File: src/rtl/cache_line_fill.sv
// cache_line_fill: line-fill engine in front of the per-way synchronous-read
// data RAM of the L1 cache. It requests one line from next-level memory on a
// miss, writes each returned beat into the RAM, and passes the cache read
// address through to the RAM while idle.
module cache_line_fill #(
    parameter int unsigned AWIDTH  = 3,
    parameter int unsigned DWIDTH  = 32,
    parameter int unsigned OWIDTH  = 1,
    parameter int unsigned MAWIDTH = 32,
    parameter int unsigned TIMEOUT = 16
) (
    input  logic                     clock,
    input  logic                     reset_n,
    input  logic                     fill_req,
    input  logic [AWIDTH-OWIDTH-1:0] fill_line,
    input  logic [MAWIDTH-1:0]       fill_maddr,
    output logic                     fill_busy,
    output logic                     fill_done,
    output logic                     fill_err,
    output logic                     mem_req,
    output logic [MAWIDTH-1:0]       mem_addr,
    input  logic                     mem_ack,
    input  logic                     mem_rvalid,
    input  logic [DWIDTH-1:0]        mem_rdata,
    input  logic [AWIDTH-1:0]        rd_addr,
    output logic                     rd_stall,
    output logic [AWIDTH-1:0]        ram_addr,
    output logic [DWIDTH-1:0]        ram_din,
    output logic                     ram_we
);

    localparam int unsigned LWIDTH = AWIDTH - OWIDTH;
    localparam int unsigned ALIGN  = OWIDTH + $clog2(DWIDTH / 8);
    localparam int unsigned TWIDTH = $clog2(TIMEOUT);

    // Last word of a line is the all-ones word offset.
    localparam logic [OWIDTH-1:0]  CNT_LAST   = '1;
    localparam logic [TWIDTH-1:0]  TMO_LAST   = TWIDTH'(TIMEOUT - 1);
    localparam logic [MAWIDTH-1:0] ALIGN_MASK = ~((MAWIDTH'(1) << ALIGN) - MAWIDTH'(1));

    typedef enum logic [1:0] {
        S_IDLE,
        S_REQ,
        S_FILL,
        S_DONE
    } state_t;

    state_t              state_q;
    state_t              state_d;
    logic [LWIDTH-1:0]   line_q;
    logic [OWIDTH-1:0]   cnt_q;
    logic [TWIDTH-1:0]   tmo_q;
    logic [AWIDTH-1:0]   wr_addr_q;

    logic                start_fill;
    logic                beat_fire;
    logic                last_beat;
    logic                abort_fill;

    // State register.
    always_ff @(posedge clock or negedge reset_n) begin
        if (!reset_n) begin
            state_q <= S_IDLE;
        end else begin
            state_q <= state_d;
        end
    end

    // Next-state logic and per-cycle event decode.
    always_comb begin
        state_d    = state_q;
        start_fill = 1'b0;
        beat_fire  = 1'b0;
        last_beat  = 1'b0;
        abort_fill = 1'b0;
        case (state_q)
            S_IDLE: begin
                if (fill_req) begin
                    start_fill = 1'b1;
                    state_d    = S_REQ;
                end
            end
            S_REQ: begin
                if (mem_ack) begin
                    state_d = S_FILL;
                end
            end
            S_FILL: begin
                if (mem_rvalid) begin
                    beat_fire = 1'b1;
                    if (cnt_q == CNT_LAST) begin
                        last_beat = 1'b1;
                        state_d   = S_DONE;
                    end
                end else if (tmo_q == TMO_LAST) begin
                    abort_fill = 1'b1;
                    state_d    = S_IDLE;
                end
            end
            S_DONE: begin
                state_d = S_IDLE;
            end
            default: begin
                state_d = S_IDLE;
            end
        endcase
    end

    // Request latch, beat/timeout counters, registered RAM write port and pulses.
    always_ff @(posedge clock or negedge reset_n) begin
        if (!reset_n) begin
            line_q    <= '0;
            mem_addr  <= '0;
            cnt_q     <= '0;
            tmo_q     <= '0;
            wr_addr_q <= '0;
            ram_din   <= '0;
            ram_we    <= 1'b0;
            fill_done <= 1'b0;
            fill_err  <= 1'b0;
        end else begin
            if (start_fill) begin
                line_q   <= fill_line;
                mem_addr <= fill_maddr & ALIGN_MASK;
            end
            if (state_q == S_REQ && mem_ack) begin
                cnt_q <= '0;
                tmo_q <= '0;
            end
            if (state_q == S_FILL) begin
                if (mem_rvalid) begin
                    cnt_q <= cnt_q + OWIDTH'(1);
                    tmo_q <= '0;
                end else begin
                    tmo_q <= tmo_q + TWIDTH'(1);
                end
            end
            ram_we <= beat_fire;
            if (beat_fire) begin
                wr_addr_q <= {line_q, cnt_q};
                ram_din   <= mem_rdata;
            end
            fill_done <= last_beat;
            fill_err  <= abort_fill;
        end
    end

    // Status outputs and RAM address mux.
    always_comb begin
        fill_busy = (state_q != S_IDLE);
        rd_stall  = fill_busy;
        mem_req   = (state_q == S_REQ);
        ram_addr  = (state_q == S_IDLE) ? rd_addr : wr_addr_q;
    end

endmodule

File: config.mk
export PLATFORM = ihp-sg13g2
export DESIGN_NAME = cache_line_fill
export DESIGN_NICKNAME = d
export VERILOG_FILES = /design/src/rtl/cache_line_fill.sv
export SDC_FILE = /design/constraint.sdc
export NUM_CORES = 1
export LEC_CHECK = 0
export BUFFER_PORTS_ARGS = -buffer_cell sg13g2_buf_4
export CORE_MARGIN = 22
export CORE_UTILIZATION = 40
export DETAILED_ROUTE_END_ITERATION = 6
export PLACE_DENSITY = 0.67
export SYNTH_ARGS = -nofsm -noshare
export SYNTH_HDL_FRONTEND = slang
export SYNTH_SLANG_ARGS = --single-unit
File: constraint.sdc
create_clock -name clock -period 2 [get_ports clock]
set_clock_uncertainty 0.05 [all_clocks]
set_input_delay 0.2 -clock clock [delete_from_list [all_inputs] [get_ports clock]]
set_output_delay 0.2 -clock clock [all_outputs]
set_load 0.01 [all_outputs]
**Word level (Yosys, flattened, before mapping)**

Cells that the tools add are included.

- Add/subtract/negate cells: 2
- Equality and inequality tests: 8
- Mux-type cells: 23
- Reduce and logical (&&, ||, !) cells: 5

Operators by type and width:

| cell | number |
|---|---|
| 2-to-1 mux 1 bit | 13 |
| 2-to-1 mux 4 bit | 3 |
| 2-to-1 mux 2 bit | 5 |
| case mux 2 bit (4 select lines) | 1 |
| inequality test 3 bit (second input constant) | 2 |
| adder 4 x 1 -> 4 bit (second input constant) | 1 |
| == test 2 bit (second input constant) | 2 |
| == test 4 bit (second input constant) | 1 |
| AND reduction 4 bit | 1 |
| nonzero test 2 bit | 2 |
| 2-to-1 mux 3 bit | 1 |
| == test 2 x 1 -> 1 bit (second input constant) | 1 |
| zero test 2 bit | 1 |
| inequality test 2 x 1 -> 1 bit (second input constant) | 1 |
| inequality test 2 bit (second input constant) | 1 |
| adder 1 bit (second input constant) | 1 |
| logical AND 1 bit | 1 |

- Register bits: 76
- Input port bits: 74
- Output and inout bits: 73
- Logic and storage cells: 48

**Depth between registers and ports, before layout**

Gate-level depths: netlist (run 1).

- Word-level depth: 5
- Depth in mapped cells: 7
- Mapped depth without buffers: 3

**Worst setup path before layout (run 1)**

Ideal clock, no wire load.

- Path kind: register to register
- Start point: reg state_q[1]
- End point: reg ram_din[25]
- Library setup time: 0.122 ns
- Arrival: 0.735 ns
- Data required time: 1.828 ns
- Slack: 1.093 ns
- Stages on the path, launching flop included: 7
- Path buffers: 4
- Clock period less this slack: 0.907 ns
- Path through: dfrbpq_1 > buf_8 > nand3b_1 > buf_1 > buf_4 > buf_8 > mux2_1

- Word-level cells in the longest chain between the ends: 2

RTL lines:

| item | line | text |
|---|---|---|
| from (decl) | 48 | `state_t state_q;` |
| from (signal assigned) | 65 | `state_q <= state_d;` |
| == test 2 bit | 76 | `case (state_q)` |
| 2-to-1 mux 1 bit | 76 |  |
| to (signal assigned) | 141 | `ram_din <= mem_rdata;` |
| to (decl) | 28 | `output logic [DWIDTH-1:0] ram_din,` |

No other way between the ends.
A chain may end at the register's enable or synchronous reset.

**Worst setup path after layout (run 1)**

- Start point: reg state_q[1]
- End point: reg ram_din[12]

Same word-level chain as after synthesis.

==> results of run 1 <==
## metal layers
layer,GRT usage,vias up
Metal3,0.100,12
Metal2,0.181,1051
Metal4,0,0
Metal1,-,1225
Metal5,0,-
## power by group through the flow
stage | Sequential, W | Combinational (W) | Clock (W)
2_1_floorplan | 0.00338 | 0.000770 | 0
3_5_place_dp | 0.00332 | 0.00191 | 0
3_3_place_gp | 0.00331 | 0.00189 | 0
4_1_cts | 0.00330 | 0.00197 | 0.00102
6_report | 0.00330 | 0.00195 | 0.00100
5_1_grt | 0.00337 | 0.00210 | 0.00107
## area by class of cell
class,count,share of cell area
flip-flops and latches,76,0.419
repair buffers,218,0.348
multi-input cells,107,0.181
clock buffers,17,0.0441
inverters,6,0.00367
clock inverters,4,0.00245
tie cells,3,0.00245
## worst max-delay path, stage by stage, from the launching register on
cell	delay, ns
dfrbpq_1	0.19
buf_1	0.15
nand3b_1	0.31
buf_4	0.19
buf_2	0.15
mux2_1	0.16
## synth_stat cells, drive strengths merged
cell type	n
dfrbpq	76
mux2	68
buf	14
o21ai	7
inv	6
nand2	5
nand3	5
nand4	4
nor2b	4
nor2	3
a21oi	2
nand2b	2
nand3b	2
nor3	2
or4	2
a21o	1
tielo	1
## worst paths after layout
kind	cells after the start	slack, ns	startpoint	end
max	5	0.70	state_q[1]$_DFFE_PN0P_	ram_din[12]$_DFFE_PN0P_
min reg2reg	1	0.24	cnt_q$_DFF_PN0_	cnt_q$_DFF_PN0_
min	2	0.01	fill_maddr[30]	mem_addr[30]$_DFFE_PN0P_
max reg2reg	5	0.70	state_q[1]$_DFFE_PN0P_	ram_din[12]$_DFFE_PN0P_
max in group asynchronous	3	1.35	reset_n	state_q[1]$_DFFE_PN0P_
min in group asynchronous	2	0.17	reset_n	mem_addr[27]$_DFFE_PN0P_
## stage by stage
stage | setup slack [ns] | hold WS [ns]
finish | 0.696 | 0.0147
global route | 0.578 | 0.000423
CTS | 0.666 | 0.000204
detailed placement | 0.670 | 0.238
global placement | 0.696 | 0.234
floorplan | 1.09 | 0.209
## registers in the layout, summed over array words and instances (netlist names)
| signal | cells |
|---|---|
| wr_addr_q | 3 |
| ram_din | 32 |
| fill_err | 1 |
| cnt_q | 1 |
| line_q | 2 |
| tmo_q | 4 |
| state_q | 2 |
| fill_done | 1 |
| mem_addr | 29 |
| ram_we | 1 |
## kinds of logic after synthesis
logic type	share of synthesized area
AOI/OAI and AO/OA	0.0169
buffers and inverters	0.0407
DFF	0.669
muxes	0.222
other	0.00130
and+or+nand+nor	0.0505
## what timing repair did
item,CTS,global route
resized for setup,0,0
hold buffers,37,16
hold endpoints to repair,37,16
==> flow_metrics.tcl, run 1 <==
set metrics [dict create \
    status "complete, but fails checks" \
    violations "max-fanout violations" \
    synth.area.top_cells "dfrbpq_1 67%, mux2_1 22%, buf_8 2.1%, o21ai_1 1.1%, nand3_1 0.81%" \
    wirelength_metal2_mm 8.02 \
    synth_cell_type_count 23 \
    worst_ep_required_time_ns 2.17 \
    arrival_ns 1.47 \
    p_sw_w 0.00134 \
    portBuffers 140 \
    fmax_ghz 0.767 \
    die_y_um 162 \
    yosys_register_bits 76 \
    clockPowerShare 0.160 \
    rows 31 \
    grt_pass1_wl_mm 19.1 \
    cts_tree "built" \
    p_leak_nw 400 \
    syn_avg_cell_area_um2 27.3 \
    coreArea_um2 13800 \
    design_area_um2 8900 \
    setup_viol 0 \
    crit_fanout 8 \
    netlist_area_um2 5570 \
    ys_seq_area_frac 0.669 \
    grt_max_degree 17 \
    rsz0062_at_grt "no" \
    final-seq-area_um2 3720 \
    clk_latency_ns 0.33 \
    drc 0 \
    slew_headroom 0.877 \
    fillers 630 \
    layout.cells.most_common "buf_4" \
    start_util 0.404 \
    syn_to_final_growth_pct 59.8 \
    placedCellCount 357 \
    grt_overflow 0 \
    startpoint_type "register" \
    postCtsSetupRepairBufs 0 \
    fin_crit_sh 0.652 \
    gp_congestion 0.529 \
    fin_nets 503 \
    cts_made_buffers 17 \
    antenna_cells 0 \
    ant_nets 0 \
    critPathKind "register to register" \
    post_drt_wl_per_cell_um 30.7 \
    drv_slew 0 \
    hold_class "primary input to register" \
    die_area_um2 26200 \
    drt_wl_total_mm 13.2 \
    placed_area_um2 7620 \
    worstMarginPinSlew_ns 0.309 \
    p_seq_frac 0.527 \
    finalPower_w 0.00625 \
    combPwrFrac 0.312 \
    tns_ns 0 \
    maxCapViolations 0 \
    final_cells 431 \
    dr_wl_metal4_um 49 \
    tapCellCount 0 \
    clock_sinks 76 \
    fin_util 0.646 \
    h-tree-depth 4 \
    hpwl_mm 9.90 \
    swShare 0.215 \
    synth_cells 204 \
    via_per_inst 5.31 \
    drt_iter0_markers 65 \
    grt_pass1_vias 2556 \
    grt.total_usage 0.0679 \
    top_layer "Metal4" \
    drv_fanout 1 \
    netlist.area_leader.share 0.669 \
    antenna_found_initial 0 \
    die_w_um 162 \
    multiInputGateArea_um2 1610 \
    io_pins 147 \
    mostFrequentLayoutCells "142 x buf_4, 76 x dfrbpq_1, 67 x mux2_1" \
    power_density_nw_per_um2 703 \
    internal_power_w 0.00491 \
    cp-end-kind "register" \
    fin_crit_ns 1.30 \
    synth_top_cell_by_area "dfrbpq_1" \
    wl_metal3_mm 5.18 \
    routed-via-count 2288 \
    first_pass_iters 4 \
    clockBufferDepth 2 \
    cts.root.buffer_cell "buf_4" \
    yosysWarnings 1 \
    hold_viol_final 0 \
    vdd_drop_max_mv 7.05 \
    drive_above_1_share 0.383 \
    cts.clk_slew.worst_paths_ns 0.03 \
]
Power figures use the tool's default switching activity.
==> run 2: changes to the inputs <==
PLACE_DENSITY = 0.7   (was 0.67)
clock period = 1.1 ns   (was 2 ns; I/O delays follow)
==> run 2 against run 1 <==
Effect of this change:
- the flow finishes with violations (max-fanout violations, negative setup slack)
- clock-buffer cell count stayed put
- global-route usage grew 0.66 points
- sequential power grew 83%
- final area grew 4.2%
- utilization increased by 2.7 points
- register-to-register slack worse by 0.67 ns
- critical endpoint is now ram_addr[1]
==> flow_metrics.tcl, run 2 (synthesized netlist as in run 1, its figures left out) <==
set metrics [dict create \
    grt.total_usage 0.0745 \
    r2r_setup_slack_ns 0.03 \
    tns_ns -0.0447 \
    startpoint_type "register" \
    cts.clk_slew.worst_paths_ns 0.03 \
    drv_fanout 1 \
    drc 0 \
    ant_nets 0 \
    reg_top3 "ram_din (32), mem_addr (29), tmo_q (4)" \
    syn_to_final_growth_pct 66.4 \
    fmax_ghz 0.890 \
    p_leak_nw 392 \
    finalPower_w 0.0116 \
    violations "max-fanout violations, negative setup slack" \
    cts_made_buffers 17 \
    post_drt_wl_per_cell_um 31.3 \
    fillers 578 \
    h-tree-depth 4 \
    holdPathEnd "state_q[0]$_DFFE_PN0P_" \
    portBuffers 140 \
    final_cells 454 \
    mostFrequentLayoutCells "148 x buf_4, 74 x dfrbpq_1, 67 x mux2_1" \
    clockBufferDepth 2 \
    first_pass_iters 4 \
    top_register "ram_din" \
    setup_viol 2 \
    hold_viol_final 0 \
    drive_above_1_share 0.392 \
    rows 31 \
    tapCellCount 0 \
    timing.rr.start "state_q[0]$_DFFE_PN0P_" \
    coreArea_um2 13800 \
    hold_class "primary input to register" \
    antenna_found_initial 0 \
    worstMarginPinSlew_ns 0.211 \
    reg2reg_depth 6 \
    via_per_inst 5.36 \
    crit-reg2reg-capture "ram_din[15]$_DFFE_PN0P_" \
    placed_area_um2 7660 \
    grt_pass1_vias 2663 \
    drt_wl_total_mm 14.2 \
    hold_depth 4 \
    fin_crit_ns 1.12 \
    rsz0062_at_grt "yes" \
    grt_pass1_wl_mm 21.0 \
    design_area_um2 9270 \
    die_y_um 162 \
    routed-via-count 2432 \
    arrival_ns 0.96 \
    grt_max_degree 17 \
    power_density_nw_per_um2 1260 \
    placedCellCount 358 \
    clk_latency_ns 0.33 \
    largest_reg_flops 32 \
    io_pins 147 \
    antenna_cells 0 \
    critPathKind "register to primary output" \
    vdd_drop_max_mv 12.0 \
    worst_slack_ns -0.0231 \
    drv_slew 0 \
    crit_fanout 4 \
    hp-start "fill_req" \
    clock_sinks 76 \
    cts_tree "built" \
    gp_congestion 0.534 \
    cp-end-kind "primary output" \
    maxCapViolations 0 \
    slew_headroom 0.916 \
    layout.cells.most_common "buf_4" \
    pre_cts_slack_ns 0.140 \
    die_w_um 162 \
    drt_iter0_markers 95 \
    die_area_um2 26200 \
    cts.root.buffer_cell "buf_4" \
    fin_nets 526 \
    start_util 0.404 \
    fin_crit_sh 1.02 \
    status "complete, but fails checks" \
    hpwl_mm 10.0 \
    grt_overflow 0 \
    worst_ep_required_time_ns 0.94 \
]
## run 2: stage by stage
step | utilization | hold slack, ns
finish | 0.672 | 0.0318
detailed placement | 0.556 | 0.233
global placement | 0.556 | 0.234
CTS | 0.667 | 0.0182
global route | 0.672 | 0.0366
floorplan | - | 0.119
## run 2: what timing repair did
action,in CTS,in global routing
setup buffers,3,6
pin swaps,1,2
resized for setup,4,6
hold endpoints to repair,72,0
endpoints found under the setup margin,6,31
hold buffers,66,0
gates cloned,0,0
## run 2: power breakdown
group | internal [W] | switching [W] | total [W]
combinational | 0.00245 | 0.00134 | 0.00379
sequential | 0.00553 | 0.000515 | 0.00604
clock | 0.00110 | 0.000695 | 0.00180
## run 2: per-layer routing
layer | global-route usage | wire length, um | up-vias
Metal1 | - | - | 1269
Metal3 | 0.0998 | 5210 | 20
Metal2 | 0.212 | 8890 | 1143
Metal5 | 0 | 0 | -
Metal4 | 0 | 119 | 0
## run 2: worst max-delay path by stage
stage	startpoint	endpoint	slack, ns	cells past startpoint
2_1_floorplan	state_q[1]$_DFFE_PN0P_	ram_din[25]$_DFFE_PN0P_	0.19	6
3_3_place_gp	state_q[0]$_DFFE_PN0P_	ram_din[1]$_DFFE_PN0P_	0.14	4
3_5_place_dp	state_q[0]$_DFFE_PN0P_	mem_addr[15]$_DFFE_PN0P_	0.14	4
4_1_cts	state_q[0]$_DFFE_PN0P_	ram_addr[1]	-0.04	4
5_1_grt	state_q[0]$_DFFE_PN0P_	ram_addr[2]	-0.09	4
6_report	state_q[0]$_DFFE_PN0P_	ram_addr[1]	-0.02	4
## run 2: final cells by class
cell class | count | area [um^2] | share of cell area
clock inverters | 4 | 21.8 | 0.00235
clock buffers | 17 | 392 | 0.0423
multi-input cells | 107 | 1610 | 0.174
tie cells | 3 | 21.8 | 0.00235
inverters | 6 | 32.7 | 0.00352
repair buffers | 241 | 3460 | 0.373
flip-flops and latches | 76 | 3730 | 0.402
## run 2: worst max-delay path, cell delays in order, from the launching register on
cell and delay (ns):
dfrbpq_2 0.20, nor2_2 0.08, buf_8 0.10, mux2_2 0.18
buf_4 0.08
